===== config.mk =====
export PLATFORM = ihp-sg13g2
export DESIGN_NAME = uart_tx_stream
export DESIGN_NICKNAME = d
export VERILOG_FILES = /design/src/rtl/uart_tx_stream.sv
export SDC_FILE = /design/constraint.sdc
export NUM_CORES = 1
export LEC_CHECK = 0
export BUFFER_PORTS_ARGS = -buffer_cell sg13g2_buf_2
export CORE_ASPECT_RATIO = 0.9
export CORE_UTILIZATION = 65
export CTS_BUF_LIST = sg13g2_buf_8
export DETAILED_ROUTE_END_ITERATION = 8
export PLACE_DENSITY = 0.95
export SKIP_CTS_REPAIR_TIMING = 1
export SLEW_MARGIN = 20
export SYNTH_ARGS = -nofsm -noshare
export SYNTH_HDL_FRONTEND = slang
export SYNTH_SLANG_ARGS = --single-unit
export TNS_END_PERCENT = 10

===== constraint.sdc =====
create_clock -name clk -period 1.52 [get_ports clk]
set_input_delay 0 -clock clk [delete_from_list [all_inputs] [get_ports clk]]
set_output_delay 0 -clock clk [all_outputs]
set_load 0.005 [all_outputs]

===== src/rtl/uart_tx_stream.sv =====
`timescale 1ns/1ps
`default_nettype none
// ============================================================================
// Module   : uart_tx_stream
// Purpose  : Stream-fed UART transmitter. Bytes arrive over a valid/ready
//            handshake, are buffered in a small FIFO and serialised 8N1
//            (LSB first) on the tx line. It is the output-side counterpart of
//            the board's UART receiver and uses the same clock, baud and
//            oversample settings.
// Options  : UART_TX_PARITY_EN - when defined, a parity bit (even by default,
//            odd with PARITY_ODD=1) is inserted after the data bits.
// Ports    : clk        in   board clock
//            rst        in   asynchronous active-high reset
//            tx_data    in   [7:0] byte to send
//            tx_valid   in   tx_data valid
//            tx_ready   out  FIFO can accept (not full)
//            tx         out  serial line, idle high, registered
//            tx_busy    out  frame on the line or FIFO non-empty
//            fifo_count out  FIFO occupancy, 0..FIFO_DEPTH
// Revision : 1.0 - initial release
// ============================================================================
module uart_tx_stream #(
  parameter int CLOCK_RATE      = 10000000,
  parameter int BAUD_RATE       = 625000,
  parameter int OVERSAMPLE_RATE = 16,
  parameter int DIVISOR         = CLOCK_RATE / (BAUD_RATE * OVERSAMPLE_RATE),
  parameter int FIFO_DEPTH      = 4,
  parameter int STOP_BITS       = 1
`ifdef UART_TX_PARITY_EN
  ,
  parameter bit PARITY_ODD      = 1'b0
`endif
) (
  input  logic                          clk,
  input  logic                          rst,
  input  logic [7:0]                    tx_data,
  input  logic                          tx_valid,
  output logic                          tx_ready,
  output logic                          tx,
  output logic                          tx_busy,
  output logic [$clog2(FIFO_DEPTH):0]   fifo_count
);

  // --------------------------------------------------------------------------
  // Derived constants
  // --------------------------------------------------------------------------
  localparam int c_ptr_w = $clog2(FIFO_DEPTH);
  localparam int c_cnt_w = c_ptr_w + 1;
  localparam int c_div_w = (DIVISOR > 1) ? $clog2(DIVISOR) : 1;
  localparam int c_os_w  = (OVERSAMPLE_RATE > 1) ? $clog2(OVERSAMPLE_RATE) : 1;

  localparam logic [c_div_w-1:0] c_div_max   = c_div_w'(DIVISOR - 1);
  localparam logic [c_os_w-1:0]  c_os_max    = c_os_w'(OVERSAMPLE_RATE - 1);
  localparam logic [c_cnt_w-1:0] c_full      = c_cnt_w'(FIFO_DEPTH);
  localparam logic               c_stop_last = 1'(STOP_BITS - 1);

  // --------------------------------------------------------------------------
  // State encoding
  // --------------------------------------------------------------------------
  typedef enum logic [2:0] {
    S_IDLE   = 3'd0,
    S_START  = 3'd1,
    S_DATA   = 3'd2,
    S_STOP   = 3'd3
`ifdef UART_TX_PARITY_EN
    ,
    S_PARITY = 3'd4
`endif
  } state_t;

  // --------------------------------------------------------------------------
  // FIFO storage and bookkeeping
  // --------------------------------------------------------------------------
  logic [7:0]          r_mem [FIFO_DEPTH];
  logic [c_ptr_w-1:0]  r_wr_ptr;
  logic [c_ptr_w-1:0]  r_rd_ptr;
  logic [c_cnt_w-1:0]  r_count;

  logic                w_full;
  logic                w_empty;
  logic                w_push;
  logic                w_pop;

  // --------------------------------------------------------------------------
  // Transmit engine
  // --------------------------------------------------------------------------
  state_t              r_state;
  logic [c_div_w-1:0]  r_div;
  logic [c_os_w-1:0]   r_tick_cnt;
  logic [7:0]          r_shift;
  logic [2:0]          r_bit_idx;
  logic                r_stop_cnt;
  logic                r_tx;
`ifdef UART_TX_PARITY_EN
  logic                r_parity;
`endif

  logic                w_tick;
  logic                w_bit_end;
  logic                w_last_stop;

  assign w_full  = (r_count == c_full);
  assign w_empty = (r_count == '0);
  assign w_push  = tx_valid && !w_full;

  // The divider only runs while a frame is in progress, so the first tick of
  // every frame lands a full DIVISOR clocks after the pop.
  assign w_tick      = (r_state != S_IDLE) && (r_div == c_div_max);
  assign w_bit_end   = w_tick && (r_tick_cnt == c_os_max);
  assign w_last_stop = (r_state == S_STOP) && w_bit_end && (r_stop_cnt == c_stop_last);

  // A byte leaves the FIFO either from IDLE or at the very end of the last
  // stop bit, which lets consecutive frames run without an idle gap.
  assign w_pop = !w_empty && ((r_state == S_IDLE) || w_last_stop);

  // --------------------------------------------------------------------------
  // FIFO memory (no reset needed: contents are only read when counted valid)
  // --------------------------------------------------------------------------
  always_ff @(posedge clk) begin
    if (w_push) begin
      r_mem[r_wr_ptr] <= tx_data;
    end
  end

  // --------------------------------------------------------------------------
  // FIFO pointers and occupancy
  // --------------------------------------------------------------------------
  always_ff @(posedge clk or posedge rst) begin
    if (rst) begin
      r_wr_ptr <= '0;
      r_rd_ptr <= '0;
      r_count  <= '0;
    end else begin
      // Depth is a power of two, so natural pointer overflow is the wrap.
      if (w_push) begin
        r_wr_ptr <= r_wr_ptr + c_ptr_w'(1);
      end
      if (w_pop) begin
        r_rd_ptr <= r_rd_ptr + c_ptr_w'(1);
      end
      case ({w_push, w_pop})
        2'b10:   r_count <= r_count + c_cnt_w'(1);
        2'b01:   r_count <= r_count - c_cnt_w'(1);
        default: r_count <= r_count;
      endcase
    end
  end

  // --------------------------------------------------------------------------
  // Baud divider and oversample tick counter
  // --------------------------------------------------------------------------
  always_ff @(posedge clk or posedge rst) begin
    if (rst) begin
      r_div      <= '0;
      r_tick_cnt <= '0;
    end else if (w_pop || (r_state == S_IDLE)) begin
      // Restart timing at every frame start; hold at zero while idle.
      r_div      <= '0;
      r_tick_cnt <= '0;
    end else begin
      if (w_tick) begin
        r_div <= '0;
        if (r_tick_cnt == c_os_max) begin
          r_tick_cnt <= '0;
        end else begin
          r_tick_cnt <= r_tick_cnt + c_os_w'(1);
        end
      end else begin
        r_div <= r_div + c_div_w'(1);
      end
    end
  end

  // --------------------------------------------------------------------------
  // Frame state machine with registered line output
  // --------------------------------------------------------------------------
  always_ff @(posedge clk or posedge rst) begin
    if (rst) begin
      r_state    <= S_IDLE;
      r_tx       <= 1'b1;
      r_shift    <= '0;
      r_bit_idx  <= '0;
      r_stop_cnt <= 1'b0;
`ifdef UART_TX_PARITY_EN
      r_parity   <= 1'b0;
`endif
    end else begin
      case (r_state)
        S_IDLE: begin
          r_tx <= 1'b1;
          if (w_pop) begin
            r_shift <= r_mem[r_rd_ptr];
`ifdef UART_TX_PARITY_EN
            r_parity <= (^r_mem[r_rd_ptr]) ^ PARITY_ODD;
`endif
            r_state <= S_START;
            r_tx    <= 1'b0;
          end
        end

        S_START: begin
          if (w_bit_end) begin
            r_state   <= S_DATA;
            r_bit_idx <= '0;
            r_tx      <= r_shift[0];
          end
        end

        S_DATA: begin
          if (w_bit_end) begin
            if (r_bit_idx == 3'd7) begin
`ifdef UART_TX_PARITY_EN
              r_state <= S_PARITY;
              r_tx    <= r_parity;
`else
              r_state    <= S_STOP;
              r_tx       <= 1'b1;
              r_stop_cnt <= 1'b0;
`endif
            end else begin
              // Present the next bit directly so tx stays registered.
              r_shift   <= r_shift >> 1;
              r_tx      <= r_shift[1];
              r_bit_idx <= r_bit_idx + 3'd1;
            end
          end
        end

`ifdef UART_TX_PARITY_EN
        S_PARITY: begin
          if (w_bit_end) begin
            r_state    <= S_STOP;
            r_tx       <= 1'b1;
            r_stop_cnt <= 1'b0;
          end
        end
`endif

        S_STOP: begin
          if (w_bit_end) begin
            if (r_stop_cnt == c_stop_last) begin
              if (w_pop) begin
                r_shift <= r_mem[r_rd_ptr];
`ifdef UART_TX_PARITY_EN
                r_parity <= (^r_mem[r_rd_ptr]) ^ PARITY_ODD;
`endif
                r_state <= S_START;
                r_tx    <= 1'b0;
              end else begin
                r_state <= S_IDLE;
                r_tx    <= 1'b1;
              end
            end else begin
              r_stop_cnt <= r_stop_cnt + 1'b1;
            end
          end
        end

        default: begin
          r_state <= S_IDLE;
          r_tx    <= 1'b1;
        end
      endcase
    end
  end

  // --------------------------------------------------------------------------
  // Outputs
  // --------------------------------------------------------------------------
  assign tx         = r_tx;
  assign tx_ready   = !w_full;
  assign tx_busy    = (r_state != S_IDLE) || !w_empty;
  assign fifo_count = r_count;

endmodule
`default_nettype wire


# Word level (Yosys, flattened, before mapping)
# Memory sizes are Yosys's and may differ from the RTL's.
# Index checks and enable logic that the tools add are counted.
# op_classes
n_bitwise	2
add_sub_neg	8
reduce_logical	24
mux	38
eq_ne	15
# ops
op	count
$mux 8	5
$mux 3	9
$pmux 8 s3	1
$mux 1	15
$ne 2x2->1 const B	7
$mux 4	3
$pmux 3 s2	2
$pmux 3 s4	1
$reduce_and 4->1	3
$reduce_bool 2->1	4
$add 3x1->3 const B	2
$eq 3x2->1 const B	2
$eq 3x3->1 const B	2
$logic_and 1x1->1	6
$logic_not 3->1	2
$reduce_and 6->1	1
$reduce_bool 3->1	2
$reduce_and 5->1	1
$add 2x1->2 const B	2
$add 4x1->4 const B	1
$eq 4x4->1 const B	1
$pmux 1 s4	1
$eq 3x1->1 const B	1
$logic_or 1x1->1	3
7 further kinds	10
# totals
register_bits	28
in_bits	11
mem_bits_rw	32
n_memories	1
# mem_list
memory	words	width	read_ports	rd_ports_with_merged_regs	write_ports	line	source
r_mem	4	8	1	0	1	74	logic [7:0] r_mem [FIFO_DEPTH];

# Logic depth before layout (Yosys ltp)
# depth
ltp_word	11
depth_mapped	6

# Worst setup path after synthesis
# Ideal clock, no wire load.
# synth_timing
path_kind	register -> register
start	register r_count[0], in the netlist fifo_count[0]
end	memory r_mem[0][0]
required_time_ps	1398
n_path_buf	0
synth_period_minus_slack_ps	1020
path_stages_with_launch	5
path_slack_ps	500
arrival_time_ps	898
path_cell_list	dfrbpq_1 > nor2_2 > a21o_1 > nor3_2 > mux2_1
# synth_via
elab_chain_cells	5
# synth_rtl
item	line	source
start, declared	77	logic [c_cnt_w-1:0] r_count;
start signal, assigned	142	2'b10: r_count <= r_count + c_cnt_w'(1);
start signal, assigned	143	2'b01: r_count <= r_count - c_cnt_w'(1);
start signal, assigned	144	default: r_count <= r_count;
$eq 3x3->1	102	assign w_full = (r_count == c_full);
$logic_not 1->1	104	assign w_push = tx_valid && !w_full;
$logic_and 1x1->1	104	
$mux 1	120	if (w_push) begin
$mux 1 (implied by the code)	121	r_mem[r_wr_ptr] <= tx_data;
end, declared	74	
# No other way between the ends.

# Worst setup path in the final report
# layout_timing
start	register r_count[0], in the netlist fifo_count[0]
end	memory r_mem[3][6]
# The elaborated chain is that of the path after synthesis.

==> flow_metrics.env <==
export IMPL_synth_xor_area_share_pct=2.625
export IMPL_vias=1879
export IMPL_synth_area_um2=4977
export IMPL_share_of_total_power_consumed_by_net_switching_pct=23.05
export IMPL_timing_slew_headroom_pct=78.23
export IMPL_synth_area_leader_cell="sg13g2_dfrbpq_1"
export IMPL_timing_hold_worst_start="tx_valid"
export IMPL_cellPowerDensity_nw_per_um2=1068
export IMPL_h_tree_depth=4
export IMPL_min_period_ns=1.371
export IMPL_synthDominantCellAreaShare_pct=56.11
export IMPL_globalplace_congestion=0.4546
export IMPL_netlist_top_cells_area="sg13g2_dfrbpq_1 (56%), sg13g2_mux2_1 (17%), sg13g2_mux4_1 (6.1%), sg13g2_o21ai_1 (2.4%), sg13g2_xnor2_1 (1.7%)"
export IMPL_synth_comb_area_leader="multiplexers"
export IMPL_clkPwrFrac_pct=20.2
export IMPL_worst_path_max_delay_cell="sg13g2_nand3_1"
export IMPL_compound_cell_area_share_of_the_yosys_netlist_pct=5.722
export IMPL_hold_path_endpoint="fifo_count[1]"
export IMPL_crit_required_ns=1.62
export IMPL_power_leakage_uw=0.1376
export IMPL_final_setup_fails=0
export IMPL_multi_input_gate_area_in_the_final_layout_um2=2014
export IMPL_clock_root_buffer="sg13g2_buf_8"
export IMPL_pin_count_of_the_biggest_net_entering_global_routing=17
export IMPL_clock_sinks=57
export IMPL_layout_area_overhead_vs_synth_pct=18.37
export IMPL_post_route_setup_tns_ns=0
export IMPL_grt_first_pass_wirelength_um=12020
export IMPL_start_util_pct=68.39
export IMPL_p_sw_uw=1451
export IMPL_critical_path_max_stage_delay_ns=0.49
export IMPL_worstSetupEndpointType="flip-flop"
export IMPL_clkSlewWorstSetupHoldPaths_ns=0.03
export IMPL_initialDrtViolationCount=113
export IMPL_skew_ns=0.003215
export IMPL_layout_nets=303
export IMPL_yosys_area_share_simple_pct=8.859
export IMPL_instances_no_fill=297
export IMPL_rsz_0062_raised_after_global_routing="false"
export IMPL_clock_buffers_created_by_tritoncts=17
export IMPL_numPortBuffers=16
export IMPL_postSynthAreaPerCell_um2=22.94
export IMPL_timing_max_transition_violations_final=0
export IMPL_synth_cell_types=32
export IMPL_crit_path_start_kind="flip-flop"
export IMPL_clkLatencyLatePin_ns=0.22
export IMPL_seq_power_share_pct=53.9
export IMPL_nWellTaps=0
export IMPL_whs_path_depth=3
export IMPL_failed_checks="max-fanout violations"
export IMPL_routed_wl_um=7757
export IMPL_wl_metal3_um=2992
export IMPL_ys_seq_area_share_pct=56.11
export IMPL_drt_antenna_violating_nets=0
export IMPL_yosys_warnings=1
export IMPL_drive_above_1_share_pct=13.47
export IMPL_fp_coreArea_um2=7278
export IMPL_pre_cts_ws_ns=0.1890
export IMPL_synth_mux_area_fraction_pct=23.26
export IMPL_timing_final_ws_setup_ns=0.1494
export IMPL_worst_r2r_setup_slack_ns=0.15
export IMPL_regToRegEndpoint="r_mem[3][6]"
export IMPL_critical_path_top_delay_family="simple AND/OR/NAND/NOR gates"
export IMPL_wl_metal4_um=393
export IMPL_regArea_um2=2792
export IMPL_fin_crit_sh_pct=90.17
export IMPL_global_route_overflow_total=0
export IMPL_number_of_diodes_added_for_antenna_fixing=0
export IMPL_clock_tree_buffer_depth=2
export IMPL_placed_cells_incl_taps=265
export IMPL_total_global_routing_track_utilization_pct=7.512
export IMPL_p_comb_share_pct=25.9
export IMPL_via_count_of_the_first_global_routing_pass=1906
export IMPL_critPathKind="reg2reg"
export IMPL_max_clock_freq_ghz=0.7296
export IMPL_die_x_um=127.2
export IMPL_wl_per_cell_um=26.12
export IMPL_dieArea_um2=15020
export IMPL_ys_seq_elements=57
export IMPL_fin_hold_ws_ns=0.02555
export IMPL_wirelength_metal2_um=4371
export IMPL_cp_buffers_inverters=0
export IMPL_detail_route_vias_per_cell=6.327
export IMPL_core_rowCount=21
export IMPL_postSynthCellCount=217
export IMPL_final_hold_violation_count=0
export IMPL_worstPathArrival_ns=1.47
export IMPL_tritoncts="done"
export IMPL_crit_reg2reg_launch="fifo_count[0]"
export IMPL_internal_power_summed_over_all_cells_uw=4843
export IMPL_run_status="finished, violations left"
export IMPL_floorplan_die_height_um=118.0
export IMPL_io_pins=17
export IMPL_vdd_ir_drop_worst_uv=8758
export IMPL_post_dp_hpwl_um=5328
export IMPL_max_cap_violations=0
export IMPL_hp_class="in2reg"
export IMPL_detailedRoute_firstPassIterationCount=4
export IMPL_power_uw=6293
export IMPL_ff2ff_path_depth=4
export IMPL_drc_errors=0
export IMPL_path_cells="nor2_2, a21oi_2, nand3_1, mux2_1"
export IMPL_antenna_found_initial=0
export IMPL_critPathMaxFanout=8
export IMPL_tightestPinTransition_ns=0.5459
export IMPL_drv_fanout=1
export IMPL_nFillCells=236
==> stage by stage <==
stage | util (%) | instance area [µm²]
6_report | 80.95 | 5891
5_1_grt | 80.95 | 5891
4_1_cts | 79.16 | 5761
3_5_place_dp | 73.12 | 5322
3_3_place_gp | 73.12 | 5322
2_1_floorplan | - | 5202
==> synth_stat cells <==
library cell and number:
sg13g2_nor2_1 10, sg13g2_buf_4 1, sg13g2_nand4_1 1, sg13g2_nor3_2 1, sg13g2_nand2_1 10, sg13g2_mux4_1 8, sg13g2_a21oi_1 5, sg13g2_xor2_1 3
sg13g2_nor4_1 1, sg13g2_dfrbpq_1 57, sg13g2_a221oi_1 4, sg13g2_nor2b_1 1, sg13g2_nor2b_2 1, sg13g2_nand2b_1 1, sg13g2_o21ai_1 13, sg13g2_buf_1 3
sg13g2_nor3_1 7, sg13g2_and2_1 3, sg13g2_nor2_2 2, sg13g2_a21o_1 1, sg13g2_nand3b_1 3, sg13g2_mux2_1 47, sg13g2_and4_1 1, sg13g2_nand3_1 4
sg13g2_a22oi_1 2, sg13g2_tiehi 1, sg13g2_inv_1 9, sg13g2_buf_2 6, sg13g2_or3_1 2, sg13g2_a21oi_2 2, sg13g2_xnor2_1 6, sg13g2_buf_8 1
==> per-layer routing <==
| layer | vias up | part of all wire [%] | GRT usage [%] |
|---|---|---|---|
| Metal1 | 951 | - | - |
| Metal2 | 857 | 56 | 20.34 |
| Metal3 | 71 | 39 | 10.65 |
| Metal4 | 0 | 5.1 | 0.1878 |
| Metal5 | - | 0 | 0 |
==> registers in the layout (all words and copies together) (netlist names) <==
signal and cells:
r_mem 32, r_shift 8, r_tick_cnt 4, fifo_count 3, r_bit_idx 3, r_rd_ptr 2, r_state 2, r_wr_ptr 2
tx 1
==> cell type report <==
cell class	count	area share [%]
clock buffer	17	6.806
clock inverter	7	0.6468
inverter	9	0.8315
multi-input combinational	139	34.19
sequential	57	47.40
tie	32	3.942
timing repair buffer	36	6.190
==> worst max path at each step <==
stage          cells after the start     endpoint           from  slack [ns]
6_report                           4  r_mem[3][6]  fifo_count[0]        0.15
5_1_grt                            4  r_mem[3][2]  fifo_count[0]        0.05
4_1_cts                            4  r_mem[3][6]  fifo_count[0]        0.17
3_5_place_dp                       4  r_mem[3][6]  fifo_count[0]        0.19
3_3_place_gp                       4  r_mem[3][2]  fifo_count[0]        0.26
2_1_floorplan                      4  r_mem[0][0]  fifo_count[0]        0.50
==> layout by cell type (no fill, tap or decap), drive strengths merged <==
master	count
a22oi	2
nand4	1
a21o	1
dlygate4sd3	8
nor3	8
dfrbpq	57
a21oi	7
mux4	8
xnor2	6
or3	2
nor2b	2
and4	1
nor4	1
buf	45
tiehi	32
mux2	47
nand2	10
inv	16
nand2b	1
and2	3
o21ai	13
nand3b	3
a221oi	4
nor2	12
nand3	4
xor2	3
==> cells by family (layout without fill, tap and decap cells) <==
logic type | Yosys count | after routing
AOI/OAI and AO/OA | 27 | 27
xor gates and xnor gates | 9 | 9
buffers and inverters | 20 | 69
DFF | 57 | 57
muxes | 55 | 55
other | 1 | 32
and+or+nand+nor | 48 | 48
==> worst register-to-register path, delay by kind of cell (launching register included) <==
kind / cells / stage delay, ns
DFF: 1 / 0.27
and+or+nand+nor: 2 / 0.59
AOI/OAI and AO/OA: 1 / 0.15
muxes: 1 / 0.24
==> power by group through the flow <==
stage                     logic (µW)  clock network (µW)  registers [µW]
after floorplan                 1360                   0            3260
after global placement          1520                   0            3370
after detailed placement        1580                   0            3400
after CTS                       1600                1280            3390
after global routing            1760                1350            3460
final                           1630                1270            3390
No activity file was read; power rests on OpenSTA's default activity.
